$ cat src/rtl/md_array_seq_ctrl.sv
// Operand/result register stage and settle-time sequencer around the
// combinational modular multiply/divide cell array.
module md_array_seq_ctrl #(
  parameter int N      = 4,
  parameter int SETTLE = 2
) (
  input  logic           CLK,
  input  logic           RST,
  input  logic           START,
  input  logic           MUL_BAR_IN,
  input  logic [2*N-1:0] OPA_IN,
  input  logic [N-1:0]   OPB_IN,
  output logic [2*N-1:0] ARR_X,
  output logic [N-1:0]   ARR_Y,
  output logic           ARR_MUL_BAR,
  input  logic [N-1:0]   ARR_RES_HI,
  input  logic [N-1:0]   ARR_RES_LO,
  output logic           BUSY,
  output logic           DONE,
  output logic [N-1:0]   RESULT_HI,
  output logic [N-1:0]   RESULT_LO,
  output logic           DIV_ERR
);

  localparam int CW = (SETTLE > 1) ? $clog2(SETTLE) : 1;

  typedef enum logic [1:0] {S_IDLE, S_WAIT, S_DONE} state_t;

  state_t        state, state_nx;
  logic [CW-1:0] cnt;
  logic          div_err;
  logic          accept;

  // Quotient must fit in N bits, so the dividend's upper half must be below the divisor.
  assign div_err = MUL_BAR_IN && ((OPB_IN == '0) || (OPA_IN[2*N-1:N] >= OPB_IN));

  always_ff @(posedge CLK) begin
    if (!RST) state <= S_IDLE;
    else      state <= state_nx;
  end

  always_comb begin
    state_nx = state;
    accept   = 1'b0;
    BUSY     = 1'b0;
    DONE     = 1'b0;
    case (state)
      S_IDLE: begin
        accept = START;
        if (START) state_nx = div_err ? S_DONE : S_WAIT;
      end
      S_WAIT: begin
        BUSY = 1'b1;
        if (cnt == '0) state_nx = S_DONE;
      end
      S_DONE: begin
        DONE     = 1'b1;
        accept   = START;
        state_nx = START ? (div_err ? S_DONE : S_WAIT) : S_IDLE;
      end
      default: state_nx = S_IDLE;
    endcase
  end

  always_ff @(posedge CLK) begin
    if (!RST) begin
      ARR_X       <= '0;
      ARR_Y       <= '0;
      ARR_MUL_BAR <= 1'b0;
      RESULT_HI   <= '0;
      RESULT_LO   <= '0;
      DIV_ERR     <= 1'b0;
      cnt         <= '0;
    end else if (accept) begin
      if (div_err) begin
        // Screened out: the array never sees this operation.
        RESULT_HI <= '0;
        RESULT_LO <= '0;
        DIV_ERR   <= 1'b1;
      end else begin
        ARR_MUL_BAR <= MUL_BAR_IN;
        ARR_Y       <= OPB_IN;
        ARR_X       <= MUL_BAR_IN ? OPA_IN : {{N{1'b0}}, OPA_IN[N-1:0]};
        cnt         <= CW'(SETTLE - 1);
      end
    end else if (state == S_WAIT) begin
      if (cnt == '0) begin
        RESULT_HI <= ARR_RES_HI;
        RESULT_LO <= ARR_RES_LO;
        DIV_ERR   <= 1'b0;
      end else begin
        cnt <= cnt - 1'b1;
      end
    end
  end

endmodule

$ cat config.mk
export PLATFORM = ihp-sg13g2
export DESIGN_NAME = md_array_seq_ctrl
export DESIGN_NICKNAME = d
export VERILOG_FILES = /design/src/rtl/md_array_seq_ctrl.sv
export SDC_FILE = /design/constraint.sdc
export NUM_CORES = 1
export LEC_CHECK = 0
export BUFFER_PORTS_ARGS = -buffer_cell sg13g2_buf_2
export CAP_MARGIN = 0
export CORE_MARGIN = 18
export CORE_UTILIZATION = 40
export DETAILED_ROUTE_END_ITERATION = 16
export PLACE_DENSITY_LB_ADDON = 0.1
export SYNTH_ARGS = -nofsm -noshare
export SYNTH_HDL_FRONTEND = slang
export SYNTH_SLANG_ARGS = --single-unit
$ cat constraint.sdc
create_clock -name CLK -period 1 [get_ports CLK]
set_clock_uncertainty 0.05 [all_clocks]
set_input_delay 0.05 -clock CLK [delete_from_list [all_inputs] [get_ports CLK]]
set_output_delay 0.05 -clock CLK [all_outputs]
set_load 0.005 [all_outputs]
### Yosys cells after proc, flatten, opt, wreduce, memory -nomap -nowiden

Cells that the tools add are included.

| word-level totals | value |
|---|---|
| flip-flop bits (word level) | 25 |
| output and inout bits | 24 |

| operators by class | value |
|---|---|
| add/subtract/negate cells | 1 |
| magnitude comparators | 1 |
| eq/ne operators | 7 |
| multiplexer cells | 24 |
| bitwise logic cells | 1 |
| reduce and logical (&&, ||, !) cells | 10 |

Operator list:

| operator | number |
|---|---|
| 4-bit 2-to-1 mux | 7 |
| 1-bit 2-to-1 mux | 11 |
| 2-bit 2-to-1 mux | 4 |
| 8-bit 2-to-1 mux | 1 |
| 2-bit inequality test, second input constant | 4 |
| 2-bit one-hot mux with 3 select lines | 1 |
| 2-bit AND reduction | 3 |
| 4-bit >= comparator | 1 |
| 4-bit logical NOT | 1 |
| 3-bit AND reduction | 1 |
| 2-bit by 1-bit == test with 1-bit output, second input constant | 1 |
| 2-bit == test, second input constant | 1 |
| 2-bit logical NOT | 1 |
| 2-bit by 1-bit inequality test with 1-bit output, second input constant | 1 |
| 2-bit nonzero test | 1 |
| 2-bit OR reduction | 1 |
| 1-bit logical AND | 1 |
| 1-bit logical OR | 1 |
| 1-bit inverter | 1 |
| 1-bit subtractor, second input constant | 1 |

### Depth between registers and ports, before layout

Gate-level depths: netlist (run 1).

| logic depth | value |
|---|---|
| depth in word-level cells | 6 |
| gate-level depth with buffers | 7 |

### Worst setup path after synthesis (run 1)

Ideal clock, no wire load.

| timing path | value |
|---|---|
| path kind | input -> register |
| start | input port OPA_IN[5] |
| end | register ARR_X[4] |
| library setup time | 0.126 ns |
| arrival time | 0.742 ns |
| required time | 0.824 ns |
| path slack | 0.082 ns |
| stages | 7 |
| path through | nand2b_1 > a21o_1 > a221oi_1 > buf_4 > buf_8 > nand3_1 > a21oi_1 |

| on the way | value |
|---|---|
| word-level cells in the longest chain between the ends | 5 |

Ends and longest elaborated chain:

| element | line | text |
|---|---|---|
| from (decl) | 11 | `input logic [2*N-1:0] OPA_IN,` |
| 4-bit >= comparator | 35 | `assign div_err = MUL_BAR_IN && ((OPB_IN == '0) \|\| (OPA_IN[2*N-1:N] >= OPB_IN));` |
| 1-bit logical OR | 35 |  |
| 1-bit logical AND | 35 |  |
| 1-bit inverter (no source line) | n/a |  |
| 2-bit AND reduction (no source line) | n/a |  |
| to (signal assigned) | 83 | `ARR_X <= MUL_BAR_IN ? OPA_IN : {{N{1'b0}}, OPA_IN[N-1:0]};` |
| to (decl) | 13 | `output logic [2*N-1:0] ARR_X,` |

No other way between the ends.
A chain may end at the register's enable or synchronous reset.

### Worst setup path in the final report (run 1)

| timing path | value |
|---|---|
| start | register state[0] |
| end | register ARR_X[6] |

| on the way | value |
|---|---|
| word-level cells in the longest chain between the ends | 4 |
| elaborated cells between the ends (all ways) | 5 |
| classes of those cells | eq/ne: 1; mux: 1; reduce/logical: 3 |

Ends and longest elaborated chain:

| element | line | text |
|---|---|---|
| from (decl) | 29 | `state_t state, state_nx;` |
| from (signal assigned) | 39 | `else state <= state_nx;` |
| 2-bit == test or 2-bit logical NOT (tied branches) | 47 | `case (state)` |
| 2-bit OR reduction (no source line) (*) | n/a |  |
| 1-bit 2-to-1 mux (*) | 47 |  |
| 2-bit AND reduction (no source line) (*) | n/a |  |

Mark *: on every way between the ends. The rest lies on a longest branch, timed or not.

==> summary.md, run 1 <==
| Metric | Value |
|---|---|
| Final setup margin | approximately 0.00063 ns |
| Initial Util | 0.410 |
| Post-synth top area share | 0.574 |
| Post-route cell area | 3240 µm² |
| Total power | roughly 2.2 mW |
| Clk slew on worst S/H paths | ~0.050 ns |
| Flop2flop setup slack | 0.0006 ns |
| Worst Hold Launch | OPA_IN[7] |
| GRT overflow | 0 |
| Worst-skew pair later-pin latency | around 0.20 ns |
| Hold Crit Class | primary input to flip-flop |
| Metal4 Usage GRT | 0 |
| Fin util | 0.623 |
| Routed WL | 4740 µm |
| Area growth from synthesis to layout | 52.0% |
| Syn_area_per_cell | about 17 µm² |
| CTS Buf Count | 5 |
| Initial antenna violation count | 0 |
| IR drop worst, VDD | between 4 and 5 mV |
| RSZ-0062 raised after global routing | yes |
| Die Y | 109 µm |
| Sw Ratio | 0.170 |
| Routability congestion estimate | a little under 0.5 |
| H-tree lvl count | 2 |
| Gr usage total | 0.0564 |
| Static leakage | between 100 and 150 nW |
| Crit path capture type | flip-flop |
| CTS sink cnt | 25 |
| Worst Hold Endpoint | ARR_X[7]$_SDFFE_PN0P_ |
| Period utilization | 0.999 |
| Via Count | ~1100 |
| Yosys top cell by area | dfrbpq_1 |
| Crit Path Max Fanout | 8 |
| Post-layout nets | about 260 |
| Well-tap cell count | 0 |
| Hold depth | 3 |
| Ant. Diodes | 0 |
| Endpoints failing setup | 0 |
| WHS | about 0.014 ns |
| Rows | 19 |
| Yosys cell types | 21 |
| Routed vias/inst | ~4.6 |
| Post-synth top flop | dfrbpq_1 |
| Ratio of cells with drive above 1 in the final layout | 0.276 |
| Seq/Total Area, Yosys | 0.574 |
| Synth cell count leaders | 25 x dfrbpq_1, 19 x nand2_1, 16 x a21oi_1, 16 x nand2b_1, 11 x inv_1 |
| Cell Area, Synth | 2130 µm² |
| GRT Metal2 Usage | 0.160 |
| Switching pwr | about 370 µW |
| Core box area | between 5000 and 6000 µm² |
| Max-fanout violation count | 0 |
| Logic pwr share | 0.139 |
| Worst-margin pin slew | about 0.16 ns |
| Clock power frac | 0.195 |
| Outcome | finished clean |
| Drt initial violations | a little over 40 |
| CTS Buffer Depth | 2 |
| Placed cell areas | about 2800 µm² |
| Slew margin rel. | 0.934 |
| Critical Path Source Type | flip-flop |
| ANT nets after route | 0 |
| CTS Root Cell | buf_4 |
| I/O pin cnt | 48 |
| Max-cap viol count | 0 |
| Pin count of the biggest net entering global routing | 9 |
| First-pass GRT wire length | 7250 µm |
| Post-DR wirelength/cell | between 15 and 20 µm |
| Gr busiest metal | Metal2 |
| FF-to-FF Start | state[0]$_SDFFE_PN0P_ |
| I/O Buffers | 47 |
| Internal | ~1.8 mW |
| Mapped Cells | approximately 130 |
| Worst path required time | slightly above 1 ns |
| Synth warn | 1 |
| Critical Path AT | approximately 1.0 ns |
| CTS tree | done |
| Clock period minus worst slack | ~1.0 ns |
| Seq cells post-synth | 25 |
| Most frequent cell after synthesis | dfrbpq_1 |
| Die Wd | between 100 and 150 µm |
| Final Max Tran Viols | 0 |
| Metal3 Track Usage GR | 0.0769 |
| Worst R2R End | ARR_X[6]$_SDFFE_PN0P_ |
| Max Freq | 1.00 GHz |
| Final HPWL DP | approximately 3600 µm |
| TritonRoute pass-1 iters | 4 |
| PD cells | around 670 nW/µm² |
| Sequential cell fraction of total power | 0.666 |
| Reg2reg path depth | 7 |
| Ranking of synthesized cells by area | dfrbpq_1 57%, a21oi_1 6.8%, nand2b_1 6.8%, nand2_1 6.5%, o21ai_1 3.4% |
| # DRC | 0 |
| Final Hold Fails | 0 |
| Die ar. | 11900 µm² |
| Vias in the first global route | between 1000 and 1500 |
| CP Class | flip-flop to flip-flop |
| Pre-CTS setup slack | -0.0880 ns |
how the worst max path moves through the flow:
stage / to / startpoint / slack, ns
floorplan: ARR_X[4]$_SDFFE_PN0P_ / OPA_IN[5] / 0.08
global placement: ARR_Y[1]$_SDFFE_PN0P_ / OPA_IN[6] / -0.04
detailed placement: ARR_MUL_BAR$_SDFFE_PN0P_ / OPA_IN[7] / -0.09
CTS: RESULT_LO[1]$_SDFFE_PN0P_ / state[0]$_SDFFE_PN0P_ / 0.02
global route: ARR_X[5]$_SDFFE_PN0P_ / state[0]$_SDFFE_PN0P_ / -0.07
finish: ARR_X[6]$_SDFFE_PN0P_ / state[0]$_SDFFE_PN0P_ / 0.0006
state kept, by name, summed over array words and instances (netlist names):
register     cells
ARR_X            8
ARR_Y            4
RESULT_HI        4
RESULT_LO        4
state            2
ARR_MUL_BAR      1
DIV_ERR          1
cnt              1
critical path, cell delays in order, from the launching register on:
cell	delay, ns
dfrbpq_2	0.20
inv_2	0.04
nand2_2	0.05
a221oi_1	0.12
buf_4	0.17
buf_8	0.09
nand3_1	0.08
a21oi_1	0.08
power groups by stage:
stage                     logic, mW  clock network (mW)  registers, mW
after floorplan               0.131                   0           1.45
after global placement        0.235                   0           1.45
after detailed placement      0.240                   0           1.46
after CTS                     0.276               0.442           1.44
after global routing          0.331               0.484           1.44
final                         0.300               0.420           1.44
final cells by class:
class / instances / area [µm²]
tie: 25 / 181
sequential: 25 / 1230
inverter: 11 / 61.7
clock inverter: 3 / 16.3
multi-input combinational: 84 / 766
clock buffer: 5 / 72.6
fill: 288 / 1970
timing repair buffer: 86 / 916
timing repair:
item / in CTS / in global routing
pin swaps: 0 / 7
gates cloned: 0 / 0
endpoints found under the hold margin: 13 / 0
hold buffers: 13 / 0
gates resized for setup: 0 / 9
setup buffers: 2 / 2
setup endpoints to repair: 1 / 21
through the flow:
stage / setup TNS [ns] / std cells
after global routing: -0.779 / 239
after global placement: -0.341 / 214
after CTS: 0 / 237
final: 0 / 239
after detailed placement: -0.764 / 214
after floorplan: 0 / 150
placed cells by master (no fill, tap or decap):
cell	count
a21o_1	3
a21oi_1	16
a221oi_1	2
and2_1	1
and3_1	1
buf_1	18
buf_2	48
buf_4	8
buf_8	4
dfrbpq_1	24
dfrbpq_2	1
dlygate4sd3_1	13
inv_1	13
inv_2	1
nand2_1	18
nand2_2	1
nand2b_1	16
nand2b_2	2
nand3_1	6
nand4_1	1
nor2_1	3
nor2_2	1
nor2b_1	5
o21ai_1	8
tiehi	25
routing by layer:
layer,vias up,routed length [µm]
Metal4,0,104
Metal2,460,2790
Metal5,-,0
Metal3,19,1850
Metal1,631,-
logic make-up (layout without fill, tap and decap cells):
group,after synthesis,in the layout,synth area share
other,1,25,0.00340
DFF,25,25,0.574
buffers and inverters,16,105,0.0647
AOI/OAI and AO/OA,29,29,0.134
and+or+nand+nor,55,55,0.224
Note: power is estimated with default switching activity, not from simulation.
==> run 2, diff against run 1 <==
--- a/config.mk
+++ b/config.mk
@@ -11,4 +11,5 @@
 export CORE_UTILIZATION = 40
 export DETAILED_ROUTE_END_ITERATION = 16
+export GPL_TIMING_DRIVEN = 0
 export PLACE_DENSITY_LB_ADDON = 0.1
 export SYNTH_ARGS = -nofsm -noshare
==> constraint.sdc (replaced) <==
create_clock -name CLK -period 1 [get_ports CLK]
set_clock_uncertainty 0.05 [all_clocks]
set_input_delay 0.05 -clock CLK [delete_from_list [all_inputs] [get_ports CLK]]
set_output_delay 0.05 -clock CLK [all_outputs]
set_load 0.02 [all_outputs]
==> run 2 against run 1 <==
  * Critical path depth is 2 higher
  * Via count is 1.1% higher
  * Total power is 4.6% higher
  * Register-to-register slack worse by 0.06 ns
  * Core utilization is 4.9 points higher
  * First-iteration DRC count is 17% higher
  * Combinational power is 34% higher
  * Critical path type unchanged
  * Clock-buffer cell count stayed put
  * Routed wire length is 6.8% higher
  * Flip-flop and latch count stayed put
  * The flow now finishes with violations (negative setup slack)
  * Worst hold slack better by 0.019 ns
  * Maximum frequency is 5.9% lower
==> summary.md, run 2 (synthesis gave the netlist of run 1 again) <==
| Metric | Value |
|---|---|
| CTS Buf Count | 5 (unchanged) |
| Rows | 19 (unchanged) |
| ANT nets after route | 0 (unchanged) |
| Worst path required time | 1.03 ns (about the same) |
| Pre-CTS setup slack | -0.460 ns (-0.372 ns) |
| Endpoints failing setup | 17 (+17) |
| IR drop worst, VDD | 3.47 mV (-30%) |
| Die ar. | 11900 µm² (unchanged) |
| Most common cell after layout, fill and taps aside | buf_2 |
| Post-layout nets | 265 (+1.1%) |
| Vias in the first global route | 1263 (+9.2%) |
| Final setup margin | -0.0620 ns (-0.0626 ns) |
| Max reg flops | 8 (unchanged) |
| Static leakage | 135 nW (-5.1%) |
| Max-cap viol count | 0 (unchanged) |
| Crit path capture type | flip-flop |
| Final Hold Fails | 0 (unchanged) |
| Max-fanout violation count | 0 (unchanged) |
| Period utilization | 1.06 (+0.0626) |
| Worst-skew pair later-pin latency | 0.20 ns (about the same) |
| Worst-margin pin slew | 0.205 ns (+0.0400 ns) |
| Via Count | 1122 (+1.1%) |
| Post-DR wirelength/cell | 20.9 µm (+5.5%) |
| Gr usage total | 0.0636 (+0.00722) |
| GRT Metal2 Usage | 0.180 (+0.0198) |
| Gr busiest metal | Metal2 |
| TritonRoute pass-1 iters | 4 (unchanged) |
| Ant. Diodes | 0 (unchanged) |
| Core box area | 5210 µm² (unchanged) |
| Most frequent cells in the layout | 51 x buf_2, 25 x tiehi, 24 x dfrbpq_1, 21 x dlygate4sd3_1, 16 x nand2b_1 |
| Pin count of the biggest net entering global routing | 9 (unchanged) |
| Die Wd | 109 µm (unchanged) |
| Failing checks | negative setup slack |
| Critical Path AT | 1.09 ns (+0.07 ns) |
| Placed cell areas | 2770 µm² (-2.4%) |
| I/O pin cnt | 48 (unchanged) |
| Area growth from synthesis to layout | 64.0% |
| CTS tree | done |
| Routability congestion estimate | 0.507 (+2.5%) |
| Slew margin rel. | 0.918 (-0.0160) |
| Initial antenna violation count | 0 (unchanged) |
| Fillcell total | 260 (-9.7%) |
| Total power | 2.26 mW (+4.6%) |
| Final HPWL DP | 3650 µm (+0.88%) |
| Max Freq | 0.942 GHz (-5.9%) |
| CTS Buffer Depth | 2 (unchanged) |
| CP Class | flip-flop to flip-flop |
| Metal4 Usage GRT | 0 (unchanged) |
| I/O Buffers | 47 (unchanged) |
| Clk slew on worst S/H paths | 0.05 ns (about the same) |
| Die Y | 109 µm (unchanged) |
| Well-tap cell count | 0 (unchanged) |
| Post-route cell area | 3500 µm² (+7.9%) |
| Clock period minus worst slack | 1.06 ns (+0.0626 ns) |
| Reg with most FFs | ARR_X |
| Outcome | finished, violations left |
| PD cells | 646 nW/µm² (-3.0%) |
| Routed WL | 5060 µm (+6.8%) |
| H-tree lvl count | 2 (unchanged) |
| Final Max Tran Viols | 0 (unchanged) |
| Critical Path Source Type | flip-flop |
| Placed cell count | 202 (-5.6%) |
| CTS sink cnt | 25 (unchanged) |
| GRT overflow | 0 (unchanged) |
| Flop2flop setup slack | -0.06 ns (-0.06 ns) |
| # DRC | 0 (unchanged) |
| Initial Util | 0.410 (unchanged) |
| Metal3 Track Usage GR | 0.0873 (+0.0104) |
| Ratio of cells with drive above 1 in the final layout | 0.360 (+0.0834) |
| Hold Crit Class | primary input to flip-flop |
| Crit Path Max Fanout | 4 (-4) |
| Routed vias/inst | 4.64 (-0.17%) |
| First-pass GRT wire length | 8320 µm (+15%) |
| RSZ-0062 raised after global routing | yes |
| Final Non-Filler Cells | 242 (+1.3%) |
| Drt initial violations | 48 (+17%) |
| Final setup TNS | -0.516 ns (-0.516 ns) |
| CTS Root Cell | buf_4 |
[run 2: cell types whose count changed in the layout (fill, tap and decap cells not counted), moves of 2 or more]
cell and delta:
nand2_1 -14, a21oi_2 +2, buf_16 +3, a21oi_1 -2
dlygate4sd3_1 +8, nand2_2 +14, buf_2 +3, buf_1 -9
[run 2: final timing paths]
path	startpoint	endpoint	depth (start not counted)
max	state[0]$_SDFFE_PN0P_	ARR_X[2]$_SDFFE_PN0P_	9
min	MUL_BAR_IN	ARR_MUL_BAR$_SDFFE_PN0P_	3
max reg2reg	state[0]$_SDFFE_PN0P_	ARR_X[2]$_SDFFE_PN0P_	9
min reg2reg	RESULT_LO[0]$_SDFFE_PN0P_	RESULT_LO[0]$_SDFFE_PN0P_	2
[run 2: per-layer routing]
layer   up-vias  part of all wire  routed length (µm)
Metal1      644                 -                   -
Metal4        0            0.0043                  22
Metal5        -                 0                   0
Metal2      474              0.60                3060
Metal3        4              0.39                1980
[run 2: metrics by stage]
step,hold WS (ns),util
detailed placement,0.163,0.533
global placement,0.160,0.526
CTS,0.0287,0.656
global route,0.0317,0.672
finish,0.0328,0.672
floorplan,0.0956,-
[run 2: repair_timing]
action                                 CTS  global route
hold buffers                            21             0
setup buffers                            8             4
resized for setup                       19            17
pin swaps                                7            15
endpoints found under the hold margin   20             0
setup endpoints to repair               18            23
[run 2: final cells by class]
cell class	instances	area [µm²]	share of cell area
Clock inverter	3	16.3	0.00467
Multi-Input combinational cell	84	831	0.238
Sequential cell	25	1230	0.351
Timing Repair Buffer	84	1000	0.286
Buffer	5	105	0.0301
Inverter	11	61.7	0.0176
Tie cell	25	181	0.0519
Clock buffer	5	72.6	0.0208
[run 2: worst max-delay path, stage by stage, from the launching register on]
cell	delay, ns
dfrbpq_2	0.20
inv_2	0.03
nand2_2	0.04
a221oi_1	0.10
buf_4	0.14
buf_8	0.08
buf_1	0.07
buf_2	0.09
nand2b_1	0.08
a21oi_2	0.05
[run 2: power breakdown]
| group | switching, mW | total, mW | internal [mW] |
|---|---|---|---|
| logic | 0.170 | 0.401 | 0.230 |
| clock network | 0.226 | 0.420 | 0.194 |
| registers | 0.0174 | 1.44 | 1.42 |
==> run 3, diff against run 2 <==
HOLD_SLACK_MARGIN = 0.06   (was default)
==> run 3 against run 2 <==
  * The run still ends with negative setup slack unresolved
  * Clock-buffer cell count stayed put
  * Core utilization is 0.31 points higher
  * Clock power hardly changed
  * First-iteration DRC count is 17% higher
  * Routed wire length is 2.4% higher
  * Register-to-register slack worse by 0.05 ns
  * Sequential share of layout area is 0.16 points lower
  * Sequential power hardly changed
  * Non-clock buffer count is 1 higher
  * Critical endpoint is now ARR_X[7]$_SDFFE_PN0P_
  * Largest power group unchanged
==> summary.md, run 3 (synthesis gave the netlist of run 1 again) <==
| Metric | Value |
|---|---|
| Outcome | finished, violations left |
| Failing checks | negative setup slack |
| Final Hold Fails | 0 (unchanged) |
| # DRC | 0 (unchanged) |
| Crit path capture type | flip-flop |
| Period utilization | 1.11 (+0.0488) |
| Reg with most FFs | ARR_X |
| Worst Hold Launch | MUL_BAR_IN |
| Pin count of the biggest net entering global routing | 9 (unchanged) |
| Hold depth | 3 (unchanged) |
| Die ar. | 11900 µm² (unchanged) |
| Core box area | 5210 µm² (unchanged) |
| Slew margin rel. | 0.917 (-0.00131) |
| Most Frequent Cell on Critical Path | buf_16 |
| Clk slew on worst S/H paths | 0.05 ns (about the same) |
| First-pass GRT wire length | 8320 µm (unchanged) |
| Crit path largest cell delay | 0.20 ns (about the same) |
| Ratio of cells with drive above 1 in the final layout | 0.358 (-0.00148) |
| Fin util | 0.675 (+0.00314) |
| Critical Path Source Type | flip-flop |
| Slowest stage cell, crit path | dfrbpq_2 |
| IR drop worst, VDD | 3.48 mV (about the same) |
| Worst-margin pin slew | 0.208 ns (+0.00330 ns) |
| CTS Root Cell | buf_4 |
| I/O pin cnt | 48 (unchanged) |
| H-tree lvl count | 2 (unchanged) |
| Multi-input logic area | 831 µm² (unchanged) |
| TritonRoute pass-1 iters | 4 (unchanged) |
| Area growth from synthesis to layout | 64.8% |
| CP Depth | 9 (unchanged) |
| WHS | 0.0411 ns (+0.00834 ns) |
| Die Y | 109 µm (unchanged) |
| FF-to-FF Start | state[0]$_SDFFE_PN0P_ |
| Clock period minus worst slack | 1.11 ns (+0.0488 ns) |
| Routed vias/inst | 4.65 (+0.21%) |
| Top Family by Delay on Critical Path | buffers and inverters |
| Critical Path AT | 1.13 ns (+0.04 ns) |
| CP Class | flip-flop to flip-flop |
| GRT overflow | 0 (unchanged) |
| Most frequent cells in the layout | 51 x buf_2, 25 x tiehi, 24 x dfrbpq_1, 22 x dlygate4sd3_1, 16 x nand2b_1 |
| Final Max Tran Viols | 0 (unchanged) |
| Ant. Diodes | 0 (unchanged) |
| Post-DR wirelength/cell | 21.3 µm (+1.9%) |
| Rows | 19 (unchanged) |
| Fillcell total | 258 (-0.77%) |
| Max reg flops | 8 (unchanged) |
| Max-fanout violation count | 0 (unchanged) |
| Die Wd | 109 µm (unchanged) |
| Endpoints failing setup | 17 (unchanged) |
| Routed WL | 5180 µm (+2.4%) |
| Gr usage total | 0.0636 (unchanged) |
| Max Freq | 0.900 GHz (-4.4%) |
| Hold Crit Class | primary input to flip-flop |
| RSZ-0062 raised after global routing | yes |
| Vias in the first global route | 1263 (unchanged) |
| Via Count | 1129 (+0.62%) |
| Reg area | 1230 µm² (unchanged) |
| Final setup margin | -0.111 ns (-0.0488 ns) |
| I/O Buffers | 47 (unchanged) |
| CTS Buffer Depth | 2 (unchanged) |
| CTS Buf Count | 5 (unchanged) |
| Worst path required time | 1.02 ns (about the same) |
| ANT nets after route | 0 (unchanged) |
| CP Buf/Inv Count | 5 (unchanged) |
| Launch point of the critical path | state[0]$_SDFFE_PN0P_ |
| Worst-skew pair later-pin latency | 0.20 ns (about the same) |
| CTS sink cnt | 25 (unchanged) |
| CP Cell Sequence | inv_2 -> nand2_2 -> a221oi_1 -> buf_4 -> buf_8 -> buf_16 -> buf_16 -> nand3_1 -> a21oi_1 |
| Routability congestion estimate | 0.507 (unchanged) |
| Final HPWL DP | 3650 µm (unchanged) |
| Drt initial violations | 56 (+17%) |
| CTS tree | done |
| Initial antenna violation count | 0 (unchanged) |
| PD cells | 644 nW/µm² (-0.23%) |
| Most common cell after layout, fill and taps aside | buf_2 |
| Reg2reg path depth | 9 (unchanged) |
| Max-cap viol count | 0 (unchanged) |
| Crit Path Max Fanout | 8 (+4) |
| Initial Util | 0.410 (unchanged) |
| Post-layout nets | 266 (+0.38%) |
| Static leakage | 134 nW (-0.29%) |
| Well-tap cell count | 0 (unchanged) |
-- run 3: stage by stage --
step,total power [mW],setup WS [ns],std cells,cell area [µm²],TNS [ns]
after floorplan,1.61,0.0821,150,2310,0
after global routing,2.35,-0.217,243,3510,-2.17
after global placement,1.71,-0.0824,197,2740,-0.731
after detailed placement,1.72,-0.460,202,2770,-6.46
after CTS,2.25,-0.0444,239,3420,-0.266
final,2.26,-0.111,243,3510,-0.612
-- run 3: what timing repair did --
action	in CTS	in global routing
setup endpoints to repair	18	23
endpoints found under the hold margin	21	3
pin swaps	7	15
gates resized for setup	19	17
setup buffers	8	4
hold buffers	21	1
-- run 3: cell type report --
type,count,share of cell area
buffer,5,0.0300
clock buffer,5,0.0207
clock inverter,3,0.00465
inverter,11,0.0176
multi-input combinational,84,0.237
sequential,25,0.349
tie,25,0.0517
timing repair buffer,85,0.290
-- run 3: path summary, 6_finish.rpt --
kind | end | slack (ns)
worst max-delay path | ARR_X[7]$_SDFFE_PN0P_ | -0.11
worst min-delay path | ARR_X[4]$_SDFFE_PN0P_ | 0.04
worst max register to register | ARR_X[7]$_SDFFE_PN0P_ | -0.11
worst min register to register | RESULT_LO[0]$_SDFFE_PN0P_ | 0.25
-- run 3: power by group --
part	internal, mW	switching, mW
logic	0.232	0.171
registers	1.42	0.0174
clock network	0.194	0.228
total	1.85	0.417
-- run 3: metal layers --
metal | part of all wire | track usage | vias to the layer above | routed length (µm)
Metal3 | 0.39 | 0.0873 | 8 | 2040
Metal5 | 0 | 0 | - | 0
Metal2 | 0.60 | 0.180 | 478 | 3110
Metal1 | - | - | 643 | -
Metal4 | 0.0073 | 0 | 0 | 38
-- run 3: worst reg2reg max path, stage by stage (launching register included) --
cell and delay (ns):
dfrbpq_2 0.20, inv_2 0.03, nand2_2 0.04, a221oi_1 0.11, buf_4 0.14, buf_8 0.08, buf_16 0.07, buf_16 0.07
nand3_1 0.09, a21oi_1 0.10
